**config.mk**
```make
export PLATFORM = asap7
export DESIGN_NAME = icache_mshr_downstream_arb_flat
export DESIGN_NICKNAME = d
export VERILOG_FILES = /design/src/rtl/icache_mshr_downstream_arb_if.sv /design/src/rtl/icache_mshr_downstream_arb.sv /design/src/flat_wrapper.sv
export SDC_FILE = /design/constraint.sdc
export NUM_CORES = 1
export LEC_CHECK = 0
export BUFFER_PORTS_ARGS = -buffer_cell BUFx3_ASAP7_75t_R
export CORE_UTILIZATION = 40
export CORNER = WC
export CTS_CLUSTER_DIAMETER = 40
export CTS_CLUSTER_SIZE = 24
export DETAILED_ROUTE_END_ITERATION = 10
export PLACE_DENSITY = 0.72
export SLEW_MARGIN = 20
export SYNTH_ARGS = -nofsm -noshare
export SYNTH_HDL_FRONTEND = slang
export SYNTH_SLANG_ARGS = --single-unit
```
**constraint.sdc**
```tcl
# times in ps, capacitances in fF
create_clock -name clk -period 1350 [get_ports clk]
set_input_delay 135 -clock clk [delete_from_list [all_inputs] [get_ports clk]]
set_output_delay 135 -clock clk [all_outputs]
set_load 1 [all_outputs]
```
**src/rtl/icache_mshr_downstream_arb_if.sv**
```systemverilog
// Request/response bundle between the MSHR entry array, the downstream
// arbiter and the L2/bus port. The arbiter uses the slave modport and the
// MSHR/downstream side uses the master modport. The payload is opaque to the
// arbiter, so it is carried as a plain vector of PLD_W bits.
interface icache_mshr_downstream_arb_if #(
  parameter  int MSHR_ENTRY_NUM = 8,
  parameter  int OST_MAX        = 4,
  parameter  int PLD_W          = 32,
  localparam int ID_W           = (MSHR_ENTRY_NUM > 1) ? $clog2(MSHR_ENTRY_NUM) : 1,
  localparam int CNT_W          = $clog2(OST_MAX + 1)
);

  typedef logic [PLD_W-1:0] pc_req_t;

  // Per-entry request side
  logic    [MSHR_ENTRY_NUM-1:0] entry_txreq_vld;
  pc_req_t [MSHR_ENTRY_NUM-1:0] entry_txreq_pld;
  logic    [MSHR_ENTRY_NUM-1:0] entry_txreq_rdy;

  // Downstream request side
  logic                         downstream_txreq_vld;
  logic                         downstream_txreq_rdy;
  pc_req_t                      downstream_txreq_pld;
  logic    [ID_W-1:0]           downstream_txreq_id;

  // Downstream response and status
  logic                         downstream_rsp_vld;
  logic    [ID_W-1:0]           downstream_rsp_id;
  logic    [MSHR_ENTRY_NUM-1:0] linefill_done;
  logic    [CNT_W-1:0]          ost_cnt;
  logic                         ost_err;

  modport slave (
    input  entry_txreq_vld, entry_txreq_pld, downstream_txreq_rdy,
           downstream_rsp_vld, downstream_rsp_id,
    output entry_txreq_rdy, downstream_txreq_vld, downstream_txreq_pld,
           downstream_txreq_id, linefill_done, ost_cnt, ost_err
  );

  modport master (
    output entry_txreq_vld, entry_txreq_pld, downstream_txreq_rdy,
           downstream_rsp_vld, downstream_rsp_id,
    input  entry_txreq_rdy, downstream_txreq_vld, downstream_txreq_pld,
           downstream_txreq_id, linefill_done, ost_cnt, ost_err
  );

endinterface

```
**src/rtl/icache_mshr_downstream_arb.sv**
```systemverilog
// Shares the single icache downstream request channel between all MSHR
// entries: round-robin pick among requesting entries, one registered output
// stage, a credit counter bounding outstanding linefills (a credit is taken
// when a request enters the output stage), and decode of linefill responses
// into one-cycle per-entry done pulses.
module icache_mshr_downstream_arb #(
  parameter  int MSHR_ENTRY_NUM = 8,
  parameter  int OST_MAX        = 4,
  parameter  int PLD_W          = 32,
  localparam int ID_W           = (MSHR_ENTRY_NUM > 1) ? $clog2(MSHR_ENTRY_NUM) : 1,
  localparam int CNT_W          = $clog2(OST_MAX + 1)
) (
  input logic                          clk,
  input logic                          rst_n,
  icache_mshr_downstream_arb_if.slave  bus
);

  // Round-robin pointer: last granted entry
  logic [ID_W-1:0]           rr_ptr_q, rr_ptr_d;
  // Output stage
  logic                      out_vld_q, out_vld_d;
  logic [PLD_W-1:0]          out_pld_q, out_pld_d;
  logic [ID_W-1:0]           out_id_q, out_id_d;
  // Credits and error flag
  logic [CNT_W-1:0]          ost_cnt_q, ost_cnt_d;
  logic                      ost_err_q, ost_err_d;
  // Response decode
  logic [MSHR_ENTRY_NUM-1:0] linefill_done_q, linefill_done_d;

  logic                      win_found;
  logic [ID_W-1:0]           win_id;
  logic [ID_W-1:0]           cand;
  logic                      credit_ok;
  logic                      out_free;
  logic                      load;

  // Round-robin search starting just above the last winner, wrapping around
  always_comb begin
    // NOTE: every always_comb output gets a default first so no path leaves it unassigned (no latch).
    win_found = 1'b0;
    win_id    = '0;
    cand      = '0;
    for (int i = 1; i <= MSHR_ENTRY_NUM; i++) begin
      cand = ID_W'((int'(rr_ptr_q) + i) % MSHR_ENTRY_NUM);
      if (!win_found && bus.entry_txreq_vld[cand]) begin
        win_found = 1'b1;
        win_id    = cand;
      end
    end
  end

  assign credit_ok = (ost_cnt_q < CNT_W'(OST_MAX));
  assign out_free  = ~out_vld_q | bus.downstream_txreq_rdy;
  assign load      = win_found & credit_ok & out_free;

  // Accept goes only to the winning entry, and only when it is actually loaded
  always_comb begin
    bus.entry_txreq_rdy = '0;
    if (load) begin
      bus.entry_txreq_rdy[win_id] = 1'b1;
    end
  end

  // Output stage: load the winner, otherwise drop valid once it transfers
  always_comb begin
    out_vld_d = out_vld_q;
    out_pld_d = out_pld_q;
    out_id_d  = out_id_q;
    rr_ptr_d  = rr_ptr_q;
    if (load) begin
      out_vld_d = 1'b1;
      out_pld_d = bus.entry_txreq_pld[win_id];
      out_id_d  = win_id;
      rr_ptr_d  = win_id;
    end else if (bus.downstream_txreq_rdy) begin
      out_vld_d = 1'b0;
    end
  end

  // Credit counter: +1 on load, -1 on response; a response with no credit
  // outstanding is flagged and does not underflow
  always_comb begin
    ost_cnt_d = ost_cnt_q;
    ost_err_d = ost_err_q;
    if (bus.downstream_rsp_vld && (ost_cnt_q == '0)) begin
      ost_err_d = 1'b1;
      ost_cnt_d = ost_cnt_q + CNT_W'(load);
    end else if (load && !bus.downstream_rsp_vld) begin
      ost_cnt_d = ost_cnt_q + CNT_W'(1);
    end else if (!load && bus.downstream_rsp_vld) begin
      ost_cnt_d = ost_cnt_q - CNT_W'(1);
    end
  end

  // Response id decode; ids outside the entry range produce no pulse
  always_comb begin
    linefill_done_d = '0;
    for (int i = 0; i < MSHR_ENTRY_NUM; i++) begin
      linefill_done_d[i] = bus.downstream_rsp_vld && (bus.downstream_rsp_id == ID_W'(i));
    end
  end

  // State registers; entry 0 has first priority after reset
  always_ff @(posedge clk or negedge rst_n) begin
    if (!rst_n) begin
      rr_ptr_q        <= ID_W'(MSHR_ENTRY_NUM - 1);
      out_vld_q       <= 1'b0;
      // NOTE: the payload register is reset too because it drives an output that must read 0 in reset.
      out_pld_q       <= '0;
      out_id_q        <= '0;
      ost_cnt_q       <= '0;
      ost_err_q       <= 1'b0;
      linefill_done_q <= '0;
    end else begin
      // NOTE: non-blocking assignments so every flop samples pre-edge values.
      rr_ptr_q        <= rr_ptr_d;
      out_vld_q       <= out_vld_d;
      out_pld_q       <= out_pld_d;
      out_id_q        <= out_id_d;
      ost_cnt_q       <= ost_cnt_d;
      ost_err_q       <= ost_err_d;
      linefill_done_q <= linefill_done_d;
    end
  end

  assign bus.downstream_txreq_vld = out_vld_q;
  assign bus.downstream_txreq_pld = out_pld_q;
  assign bus.downstream_txreq_id  = out_id_q;
  assign bus.ost_cnt              = ost_cnt_q;
  assign bus.ost_err              = ost_err_q;
  assign bus.linefill_done        = linefill_done_q;

endmodule

```
**src/flat_wrapper.sv**
```systemverilog
// flat-port wrapper written by rule: the top's interface ports become plain ports
module icache_mshr_downstream_arb_flat 
#(
  parameter  int MSHR_ENTRY_NUM = 8,
  parameter  int OST_MAX        = 4,
  parameter  int PLD_W          = 32,
  localparam int ID_W           = (MSHR_ENTRY_NUM > 1) ? $clog2(MSHR_ENTRY_NUM) : 1,
  localparam int CNT_W          = $clog2(OST_MAX + 1)
)
  (clk, rst_n, bus_entry_txreq_vld, bus_entry_txreq_pld, bus_downstream_txreq_rdy, bus_downstream_rsp_vld, bus_downstream_rsp_id, bus_entry_txreq_rdy, bus_downstream_txreq_vld, bus_downstream_txreq_pld, bus_downstream_txreq_id, bus_linefill_done, bus_ost_cnt, bus_ost_err);
  icache_mshr_downstream_arb_if #(.MSHR_ENTRY_NUM(MSHR_ENTRY_NUM), .OST_MAX(OST_MAX), .PLD_W(PLD_W)) bus_i ();
  input logic clk;
  input logic rst_n;
  input wire logic [$bits(bus_i.entry_txreq_vld)-1:0] bus_entry_txreq_vld;
  input wire logic [$bits(bus_i.entry_txreq_pld)-1:0] bus_entry_txreq_pld;
  input wire logic [$bits(bus_i.downstream_txreq_rdy)-1:0] bus_downstream_txreq_rdy;
  input wire logic [$bits(bus_i.downstream_rsp_vld)-1:0] bus_downstream_rsp_vld;
  input wire logic [$bits(bus_i.downstream_rsp_id)-1:0] bus_downstream_rsp_id;
  output wire logic [$bits(bus_i.entry_txreq_rdy)-1:0] bus_entry_txreq_rdy;
  output wire logic [$bits(bus_i.downstream_txreq_vld)-1:0] bus_downstream_txreq_vld;
  output wire logic [$bits(bus_i.downstream_txreq_pld)-1:0] bus_downstream_txreq_pld;
  output wire logic [$bits(bus_i.downstream_txreq_id)-1:0] bus_downstream_txreq_id;
  output wire logic [$bits(bus_i.linefill_done)-1:0] bus_linefill_done;
  output wire logic [$bits(bus_i.ost_cnt)-1:0] bus_ost_cnt;
  output wire logic [$bits(bus_i.ost_err)-1:0] bus_ost_err;
  assign bus_i.entry_txreq_vld = bus_entry_txreq_vld;
  assign bus_i.entry_txreq_pld = bus_entry_txreq_pld;
  assign bus_i.downstream_txreq_rdy = bus_downstream_txreq_rdy;
  assign bus_i.downstream_rsp_vld = bus_downstream_rsp_vld;
  assign bus_i.downstream_rsp_id = bus_downstream_rsp_id;
  assign bus_entry_txreq_rdy = bus_i.entry_txreq_rdy;
  assign bus_downstream_txreq_vld = bus_i.downstream_txreq_vld;
  assign bus_downstream_txreq_pld = bus_i.downstream_txreq_pld;
  assign bus_downstream_txreq_id = bus_i.downstream_txreq_id;
  assign bus_linefill_done = bus_i.linefill_done;
  assign bus_ost_cnt = bus_i.ost_cnt;
  assign bus_ost_err = bus_i.ost_err;
  icache_mshr_downstream_arb #(.MSHR_ENTRY_NUM(MSHR_ENTRY_NUM), .OST_MAX(OST_MAX), .PLD_W(PLD_W)) u_core (.clk(clk), .rst_n(rst_n), .bus(bus_i));
endmodule
```
==> results of run 1 <==
## cell usage in the layout, fill, tap and decap left out, types with 2 or more instances in the layout
cell type,n
OAI21x1,7
BUFx2,6
NAND2x1,42
BUFx3,328
BUFx12f,2
AO22x1,72
AO31x2,4
AO21x1,139
AO211x2,3
AOI22x1,5
OA31x2,32
OR3x1,8
BUFx4,5
INVx1,59
DFFASRHQNx1,51
AND3x1,15
XNOR2x2,7
OA211x2,138
NOR2x1,10
OA21x2,6
INVx4,2
BUFx5,2
AOI21x1,8
BUFx6f,3
OR2x2,5
BUFx16f,4
TIEHIx1,51
AO221x1,2
AND2x2,20
AND4x1,6
## cell type report
class	count	area, µm²	area share [%]
clock buffer	5	0.510	0.420
clock inverter	3	0.481	0.396
inverter	60	2.67	2.20
multi-input combinational	536	61.3	50.5
sequential	51	19.3	15.9
tap	110	3.21	2.64
tie	51	2.23	1.84
timing repair buffer	345	31.6	26.0
## through the flow
stage / util, % / area, µm² / std cells / hold slack [ps]
finish: 54.4 / 121 / 1161 / 48.7
CTS: 53.5 / 119 / 1153 / 45.7
detailed placement: 53.1 / 118 / 1145 / 84.7
global route: 54.4 / 121 / 1161 / 43.5
floorplan: - / 92.8 / 781 / 80.0
global placement: 53.1 / 118 / 1145 / 83.6
## routing by layer
metal / up-vias / track usage (%)
M1: 3355 / -
M2: 4807 / 26.9
M3: 762 / 22.7
M4: 210 / 5.11
M5: 0 / 5.75
M6: 0 / 0
M7: - / 0
## registers in the layout, summed over array words and instances, names as in the netlist
register / count
u_core.bus.linefill_done: 8
u_core.bus.ost_cnt: 3
u_core.bus.downstream_txreq_id: 3
u_core.bus.ost_err: 1
u_core.bus.downstream_txreq_vld: 1
u_core.bus.downstream_txreq_pld: 32
u_core.rr_ptr_q: 3
## worst max-delay path: cells and delay by family (launching register included)
family,cells,cell delay [ps]
buffers and inverters,2,104
and+or+nand+nor,2,115
DFF,1,167
AOI/OAI and AO/OA,5,435
## kinds of logic (layout without fill, tap and decap cells)
family | after synthesis | count (layout) | share of synthesized area, %
AO/OA/AOI/OAI | 420 | 420 | 55.6
buffers and inverters | 143 | 413 | 11.0
AND/OR/NAND/NOR | 107 | 107 | 10.5
flip-flops | 51 | 51 | 21.3
XOR/XNOR | 8 | 8 | 1.42
adder cells (fa/ha/maj) | 1 | 1 | 0.225
other | 1 | 51 | 0.0483
## path summary, 6_finish.rpt
check                                                               from                                         endpoint  slack, ps  cells past startpoint
min in group asynchronous                                          rst_n  u_core.bus.downstream_txreq_pld[16]$_DFFE_PN0P_         49                      1
setup / recovery                          u_core.rr_ptr_q[1]$_DFFE_PN1P_                           bus_entry_txreq_rdy[6]        297                      9
hold reg to reg            u_core.bus.downstream_txreq_id[2]$_DFFE_PN0P_    u_core.bus.downstream_txreq_id[2]$_DFFE_PN0P_         83                      1
max in group asynchronous                                          rst_n                   u_core.rr_ptr_q[0]$_DFFE_PN1P_       1074                      2
hold / removal                                  bus_downstream_txreq_rdy      u_core.bus.downstream_txreq_vld$_DFFE_PN0P_         49                      2
setup reg to reg                          u_core.rr_ptr_q[1]$_DFFE_PN1P_  u_core.bus.downstream_txreq_pld[30]$_DFFE_PN0P_        314                     11
==> flow_summary.yaml, run 1 <==
finish:
  drive_gt1_share_pct: 54.3
  area_delta_synth_final_pct: 33.9
  final_nets: 1322
  n_fill_cell: 1214
  antenna_cells: 0
floorplan:
  dieArea_um2: 291
  fp.dieH_um: 17.1
  start_util_pct: 40.7
  core_um2: 223
  ioPinCount: 327
  row_count: 55
  die_w_um: 17.1
setup_path:
  cp.arrival_ps: 918
  critPathSlowestCell: "DFFASRHQNx1"
  cp-start-kind: "register"
  required_ps: 1215
  slowest_delay_ps: 167
  end_kind: "output port"
  worstPathMaxFanout: 48
  crit_type: "register to output port"
  path_cells: "INVx1, AND2x2, AO22x1, AOI221x1, AO31x2, AO211x2, OAI21x1, AND3x1, BUFx3"
clock_network:
  clk_latency_ps: 89
  clkTransAtPathRegs_ps: 47
  numClockSinks: 51
  postCtsSetupRepairBufs: 0
  cts_tree: "done"
  cts_root_buf: "BUFx4"
  cts_resized: 0
  cts_made_buffers: 5
  htree_levels: 2
  cts_hold_buffers: 0
  cts.path.max_buffers: 2
place:
  port_buffers: 326
  post-place-ws_ps: 287
  hpwl_mm: 2.21
  place.gp.congestion: 0.603
run:
  drv_cap: 0
detailed_routing:
  wl_m3_mm: 1.35
  wl_m4_um: 422
  first_pass_iters: 4
  vias: 9134
  ant_nets: 0
  wl_per_cell_um: 2.65
  drt_wl_total_mm: 3.08
  dr.max_layer_used: "M5"
  route.detailed.drc: 0
  wl_m2_mm: 1.06
  drt-initial-drc-count: 217
  drt-vias-per-instance: 7.87
logic_synthesis:
  ys_types: 34
  ys_async_sr_fraction_pct: 100
  ys_ff_latch: 51
  syn_area_um2: 90.6
  ys_seq_area_share_pct: 21.3
  synth_common_cells: "AO21x1, OA211x2, AO22x1"
  yosys.area.top_type: "DFFASRHQNx1"
  ys_top_cells_by_area: "DFFASRHQNx1, OA211x2, AO21x1, AO22x1, OA31x2"
  synth_top_area_share_pct: 21.3
  synthCells: 731
  postSynthAreaPerCell_um2: 0.124
  ys_warn_count: 1
  synth_most_common_cell: "AO21x1"
  ys.flop_type: "DFFASRHQNx1"
sta:
  worst_pin_slew_ps: 252
  setup_viol_count_final: 0
  period_minus_slack_ps: 1053
  tns_ps: 0
  slew_violations: 0
  hold_viol_final: 0
  fin_worst_skew_ps: 6.31
  clock.fmax_ghz: 0.950
  worst_slack_ps: 297
  grt_setup_unrepaired: "false"
  period_share_pct: 78.0
  slew-limit-headroom_pct: 21.2
grt:
  grt_first_pass_wirelength_mm: 4.50
  gr-usage-all-layers_pct: 12.3
  grt_max_degree: 109
  grt_pass1_vias: 8492
  grt_overflow: 0
run_status:
  status: "finished clean"
worst_hold_path:
  hp-class: "input pin to register"
Power of run 1 is not shown: default switching activity piles up to over one toggle a cycle in this logic, so the estimate is an artifact.
==> run 2: changes to the inputs <==
--- a/config.mk
+++ b/config.mk
@@ -5,13 +5,14 @@
 export SDC_FILE = /design/constraint.sdc
 export NUM_CORES = 1
 export LEC_CHECK = 0
+export ABC_AREA = 1
 export BUFFER_PORTS_ARGS = -buffer_cell BUFx3_ASAP7_75t_R
 export CORE_UTILIZATION = 40
 export CORNER = WC
 export CTS_CLUSTER_DIAMETER = 40
 export CTS_CLUSTER_SIZE = 24
 export DETAILED_ROUTE_END_ITERATION = 10
-export PLACE_DENSITY = 0.72
+export PLACE_DENSITY = 0.73
 export SLEW_MARGIN = 20
 export SYNTH_ARGS = -nofsm -noshare
 export SYNTH_HDL_FRONTEND = slang
==> constraint.sdc (replaced) <==
# times in ps, capacitances in fF
create_clock -name clk -period 860 [get_ports clk]
set_input_delay 86 -clock clk [delete_from_list [all_inputs] [get_ports clk]]
set_output_delay 86 -clock clk [all_outputs]
set_load 1 [all_outputs]
==> run 2 against run 1 <==
Against the previous run: the run now ends with negative setup slack unresolved; hold slack worse by 39 ps; sequential cell count stayed put; synthesized cell count increased by 32%; synthesized area grew 17%; non-clock buffer count is 70 higher; core utilization increased by 0.95 points; clock skew down 0.24 ps.
==> flow_summary.yaml, run 2 <==
logic_synthesis:
  ys_warn_count: 1
  ys_ff_latch: 51
  postSynthAreaPerCell_um2: 0.110
  synth_top_area_share_pct: 18.2
  synth_most_common_cell: "NAND2x1"
  ys_top_cells_by_area: "DFFASRHQNx1, NAND2x1, AOI21x1, NOR2x1, INVx1"
  synthCells: 966
  ys_async_sr_fraction_pct: 100
  syn_area_um2: 106
  ys.flop_type: "DFFASRHQNx1"
  ys_types: 31
  yosys.area.top_type: "DFFASRHQNx1"
  synth_common_cells: "NAND2x1, AOI21x1, INVx1"
  ys_seq_area_share_pct: 18.2
finish:
  final-instance-count-excl-fill: 1502
  final_cell_mix: "BUFx3, NAND2x1, AOI21x1"
  final_nets: 1653
  drive_gt1_share_pct: 36.5
  n_fill_cell: 1442
  area_delta_synth_final_pct: 37.4
  antenna_cells: 0
  mostFrequentLayoutCell: "BUFx3"
  largest_reg_flops: 32
detailed_routing:
  ant_nets: 0
  wl_m2_mm: 1.22
  wl_m4_um: 361
  drt_wl_total_mm: 3.42
  drt-initial-drc-count: 129
  vias: 9838
  drt-vias-per-instance: 6.55
  wl_per_cell_um: 2.28
  route.detailed.drc: 0
  first_pass_iters: 4
  dr.max_layer_used: "M5"
  wl_m3_mm: 1.55
floorplan:
  start_util_pct: 40.3
  row_count: 60
  ioPinCount: 327
  fp.dieH_um: 18.3
  dieArea_um2: 335
  core_um2: 263
  die_w_um: 18.3
place:
  place.gp.congestion: 0.597
  dp_cells: 1451
  port_buffers: 326
  hpwl_mm: 2.80
clock_network:
  htree_levels: 2
  cts.path.max_buffers: 2
  cts_tree: "done"
  clk_latency_ps: 87
  cts_root_buf: "BUFx4"
  numClockSinks: 51
  clkTransAtPathRegs_ps: 46
  cts_made_buffers: 5
setup_path:
  crit_type: "register to output port"
  critPathSlowestCell: "DFFASRHQNx1"
  required_ps: 774
  crit_start: "u_core.rr_ptr_q[0]$_DFFE_PN1P_"
  slowest_delay_ps: 123
  crit_cells: 17
  path_cells: "BUFx3, XNOR2x2, BUFx6f, NAND2x2, AOI21x1, NOR2x2, NAND2x2, NOR2x2, BUFx3, AOI21x1, NAND2x1, NOR2x1, NAND2x1, NOR2x2, AOI21x1, AND3x1, BUFx3"
  cp_top_family: "simple AND/OR/NAND/NOR gates"
  end_kind: "output port"
  cp.arrival_ps: 792
  rr_endpoint: "u_core.bus.downstream_txreq_pld[23]$_DFFE_PN0P_"
  reg2reg_depth: 20
  r2r-start: "u_core.rr_ptr_q[0]$_DFFE_PN1P_"
  cp_num_buf_inv: 4
  r2r_setup_slack_ps: 17
  cp-start-kind: "register"
  worstPathMaxFanout: 6
sta:
  period_minus_slack_ps: 878
  grt_setup_unrepaired: "true"
  slew_violations: 0
  slew-limit-headroom_pct: 38.5
  worst_pin_slew_ps: 197
  setup_viol_count_final: 5
  hold_viol_final: 0
  clock.fmax_ghz: 1.14
  fin_worst_skew_ps: 6.07
  period_share_pct: 102
  worst_slack_ps: -18.3
grt:
  grt_max_degree: 42
  grt_overflow: 0
  grt_first_pass_wirelength_mm: 5.14
  grt_pass1_vias: 9391
  gr-usage-all-layers_pct: 12.2
run_status:
  failed_checks: "negative setup slack"
  status: "complete, but fails checks"
worst_hold_path:
  hp-class: "input pin to async pin"
run:
  drv_cap: 0
==> run 2: cell families (layout without fill, tap and decap cells) <==
group	Yosys count	count (layout)	synth area share, %
AOI/OAI and AO/OA	252	252	26.4
xor gates and xnor gates	7	7	1.06
adders and majority gates	1	1	0.192
buffers and inverters	205	571	11.2
DFF	51	51	18.2
other	1	51	0.0412
and+or+nand+nor	449	449	42.9
==> run 2: repair_timing <==
action | CTS | global route
hold buffers | 1 | 0
setup buffers | 23 | 17
resized for setup | 18 | 15
pin swaps | 15 | 23
endpoints found under the setup margin | 8 | 38
hold endpoints to repair | 1 | 0
cloned | 1 | 1
==> run 2: how the worst max path moves through the flow <==
stage                                                      endpoint  slack [ps]
floorplan                                    bus_entry_txreq_rdy[2]          70
detailed placement  u_core.bus.downstream_txreq_pld[17]$_DFFE_PN0P_          12
global placement                     u_core.rr_ptr_q[1]$_DFFE_PN1P_          20
global route                                 bus_entry_txreq_rdy[6]         -37
finish                                       bus_entry_txreq_rdy[6]         -18
CTS                                          bus_entry_txreq_rdy[7]          -7
==> run 2: per-stage QoR <==
step	utilization (%)	hold slack [ps]	TNS [ps]	area (µm²)	setup slack, ps
floorplan	-	43.2	0	108	69.8
global placement	53.1	82.1	0	140	20.1
detailed placement	53.1	80.7	0	140	12.3
CTS	54.7	13.6	-16.1	144	-6.72
global route	55.4	7.92	-252	146	-37.0
finish	55.4	9.40	-46.7	146	-18.3
==> run 2: area by class of cell <==
type                    count  area [µm²]  share of cell area (%)
repair buffers            415        37.1                    25.5
tie cells                  51        2.23                    1.53
clock inverters             1      0.0875                  0.0600
well taps                 120        3.50                    2.40
flip-flops and latches     51        19.3                    13.3
multi-input cells         709        76.0                    52.1
inverters                 148        6.72                    4.61
clock buffers               7       0.860                   0.590
==> run 2: layer usage <==
layer  global-route usage [%]  vias up
M3                       23.0      696
M5                       6.07        0
M6                          0        0
M7                          0        -
M4                       3.32      220
M2                       27.5     5106
M1                          -     3816
==> run 2: worst reg2reg max path: stages, from the launching register on <==
cell         delay [ps]
DFFASRHQNx1         123
BUFx3                47
XNOR2x2              74
BUFx6f               39
NAND2x2              17
AOI21x1              24
NOR2x2               39
NAND2x2              29
NOR2x2               38
NAND2x2              22
BUFx2                32
BUFx2                28
AND2x2               30
NAND3x1              25
NOR2x1               34
NOR2x2               24
BUFx5                66
NAND2x1              53
AOI21x1              27
NOR3x1               29
AOI21x1              20
Power of run 2 is left out for the same reason.
==> run 3: changes to the inputs <==
--- a/config.mk
+++ b/config.mk
@@ -17,3 +17,4 @@
 export SYNTH_ARGS = -nofsm -noshare
 export SYNTH_HDL_FRONTEND = slang
 export SYNTH_SLANG_ARGS = --single-unit
+export TNS_END_PERCENT = 5
==> run 3 against run 2 <==
Against the previous run: the run still ends with negative setup slack unresolved; worst setup slack better by 9.7 ps; non-clock buffer count is 16 lower; register-to-register slack hardly changed; critical path type unchanged.
==> flow_summary.yaml, run 3 (same netlist as run 2, synthesis figures left out) <==
run_status:
  status: "complete, but fails checks"
  failed_checks: "negative setup slack"
clock_network:
  clkTransAtPathRegs_ps: 46
  htree_levels: 2
  numClockSinks: 51
  cts_root_buf: "BUFx4"
  cts.path.max_buffers: 2
  clk_latency_ps: 88
  cts_made_buffers: 5
  cts_tree: "done"
sta:
  period_minus_slack_ps: 869
  hold_viol_final: 0
  clock.fmax_ghz: 1.15
  fin_worst_skew_ps: 5.52
  setup_viol_count_final: 4
  worst_slack_ps: -8.61
  slew-limit-headroom_pct: 38.9
  hold_slack_ps: 6.34
  worst_pin_slew_ps: 196
  grt_setup_unrepaired: "true"
  period_share_pct: 101
  slew_violations: 0
place:
  place_area_um2: 140
  place.gp.congestion: 0.597
  hpwl_mm: 2.80
  port_buffers: 326
finish:
  area_delta_synth_final_pct: 36.1
  final_nets: 1637
  drive_gt1_share_pct: 35.7
  design_area_um2: 144
  antenna_cells: 0
  n_fill_cell: 1454
  final_cell_mix: "BUFx3, NAND2x1, AOI21x1"
  seqCellArea_um2: 19.3
  largest_reg_flops: 32
  multi_input_area_um2: 76.0
  mostFrequentLayoutCell: "BUFx3"
detailed_routing:
  wl_m2_mm: 1.21
  route.detailed.drc: 0
  first_pass_iters: 4
  drt-initial-drc-count: 136
  wl_m4_um: 365
  wl_m3_mm: 1.54
  drt_wl_total_mm: 3.40
  wl_per_cell_um: 2.29
  ant_nets: 0
  vias: 9800
  drt-vias-per-instance: 6.59
setup_path:
  reg2reg_depth: 19
  cp.arrival_ps: 783
  r2r-start: "u_core.rr_ptr_q[0]$_DFFE_PN1P_"
  crit_start: "u_core.rr_ptr_q[0]$_DFFE_PN1P_"
  cp-start-kind: "register"
  cp-endpoint: "bus_entry_txreq_rdy[7]"
  crit_type: "register to output port"
  end_kind: "output port"
  r2r_setup_slack_ps: 18
  required_ps: 774
  rr_endpoint: "u_core.bus.downstream_txreq_pld[5]$_DFFE_PN0P_"
  worstPathMaxFanout: 6
floorplan:
  start_util_pct: 40.3
  core_um2: 263
  ioPinCount: 327
  dieArea_um2: 335
  die_w_um: 18.3
  row_count: 60
  fp.dieH_um: 18.3
grt:
  grt_max_degree: 42
  grt_pass1_vias: 9374
  grt_overflow: 0
  gr-usage-all-layers_pct: 12.2
  grt_first_pass_wirelength_mm: 5.14
run:
  drv_cap: 0
worst_hold_path:
  hp-class: "input pin to async pin"
-- run 3: cell types whose count changed in the layout (fill, tap and decap cells not counted), sizes merged --
cell | previous run | this run
BUF | 422 | 406
-- run 3: per-stage QoR --
| step | util, % | cells | worst slack [ps] | setup TNS, ps |
|---|---|---|---|---|
| detailed placement | 53.1 | 1451 | 12.3 | 0 |
| floorplan | - | 1016 | 69.8 | 0 |
| finish | 54.9 | 1486 | -8.61 | -26.1 |
| global placement | 53.1 | 1451 | 20.1 | 0 |
| CTS | 54.6 | 1480 | -7.74 | -33.7 |
| global route | 54.9 | 1486 | -34.1 | -282 |
-- run 3: worst max-delay path, stage by stage (launching register included) --
cell and delay (ps):
DFFASRHQNx1 124, BUFx3 45, XNOR2x2 64, BUFx6f 38, NAND2x2 12, AOI21x1 29, NOR2x2 39, NAND3x2 33
NOR3x2 38, BUFx6f 39, NAND3x2 28, NAND3x2 33, NAND2x2 40, NOR2x2 28, BUFx3 37, AND2x2 33
BUFx3 28
-- run 3: worst min-delay path by stage --
stage	startpoint	endpoint	slack, ps	cells after the start
floorplan	rst_n	u_core.rr_ptr_q[0]$_DFFE_PN1P_	43	0
finish	rst_n	u_core.bus.downstream_txreq_pld[10]$_DFFE_PN0P_	6	1
global placement	u_core.bus.ost_err$_DFFE_PN0P_	u_core.bus.ost_err$_DFFE_PN0P_	82	1
CTS	rst_n	u_core.bus.downstream_txreq_pld[14]$_DFFE_PN0P_	14	1
detailed placement	u_core.bus.ost_err$_DFFE_PN0P_	u_core.bus.ost_err$_DFFE_PN0P_	81	1
global route	rst_n	u_core.bus.downstream_txreq_pld[10]$_DFFE_PN0P_	8	1
-- run 3: routing by layer --
| layer | vias up | track usage [%] | share of wire, % |
|---|---|---|---|
| M7 | - | 0 | 0 |
| M1 | 3787 | - | - |
| M3 | 714 | 23.1 | 45 |
| M5 | 0 | 6.06 | 8.2 |
| M4 | 218 | 3.32 | 11 |
| M2 | 5081 | 27.4 | 36 |
| M6 | 0 | 0 | 0 |
-- run 3: cell type report --
| cell class | count | share of cell area, % |
|---|---|---|
| multi-input cells | 709 | 52.6 |
| well taps | 120 | 2.42 |
| repair buffers | 399 | 24.7 |
| tie cells | 51 | 1.54 |
| clock buffers | 7 | 0.595 |
| flip-flops and latches | 51 | 13.4 |
| inverters | 148 | 4.66 |
| clock inverters | 1 | 0.0606 |
-- run 3: what timing repair did --
item,in CTS,in global routing
resized for setup,19,7
setup endpoints to repair,8,26
setup buffers,19,6
pin swaps,14,7
hold endpoints to repair,1,0
hold buffers,1,0
gates cloned,1,0
Power of run 3 is left out for the same reason.
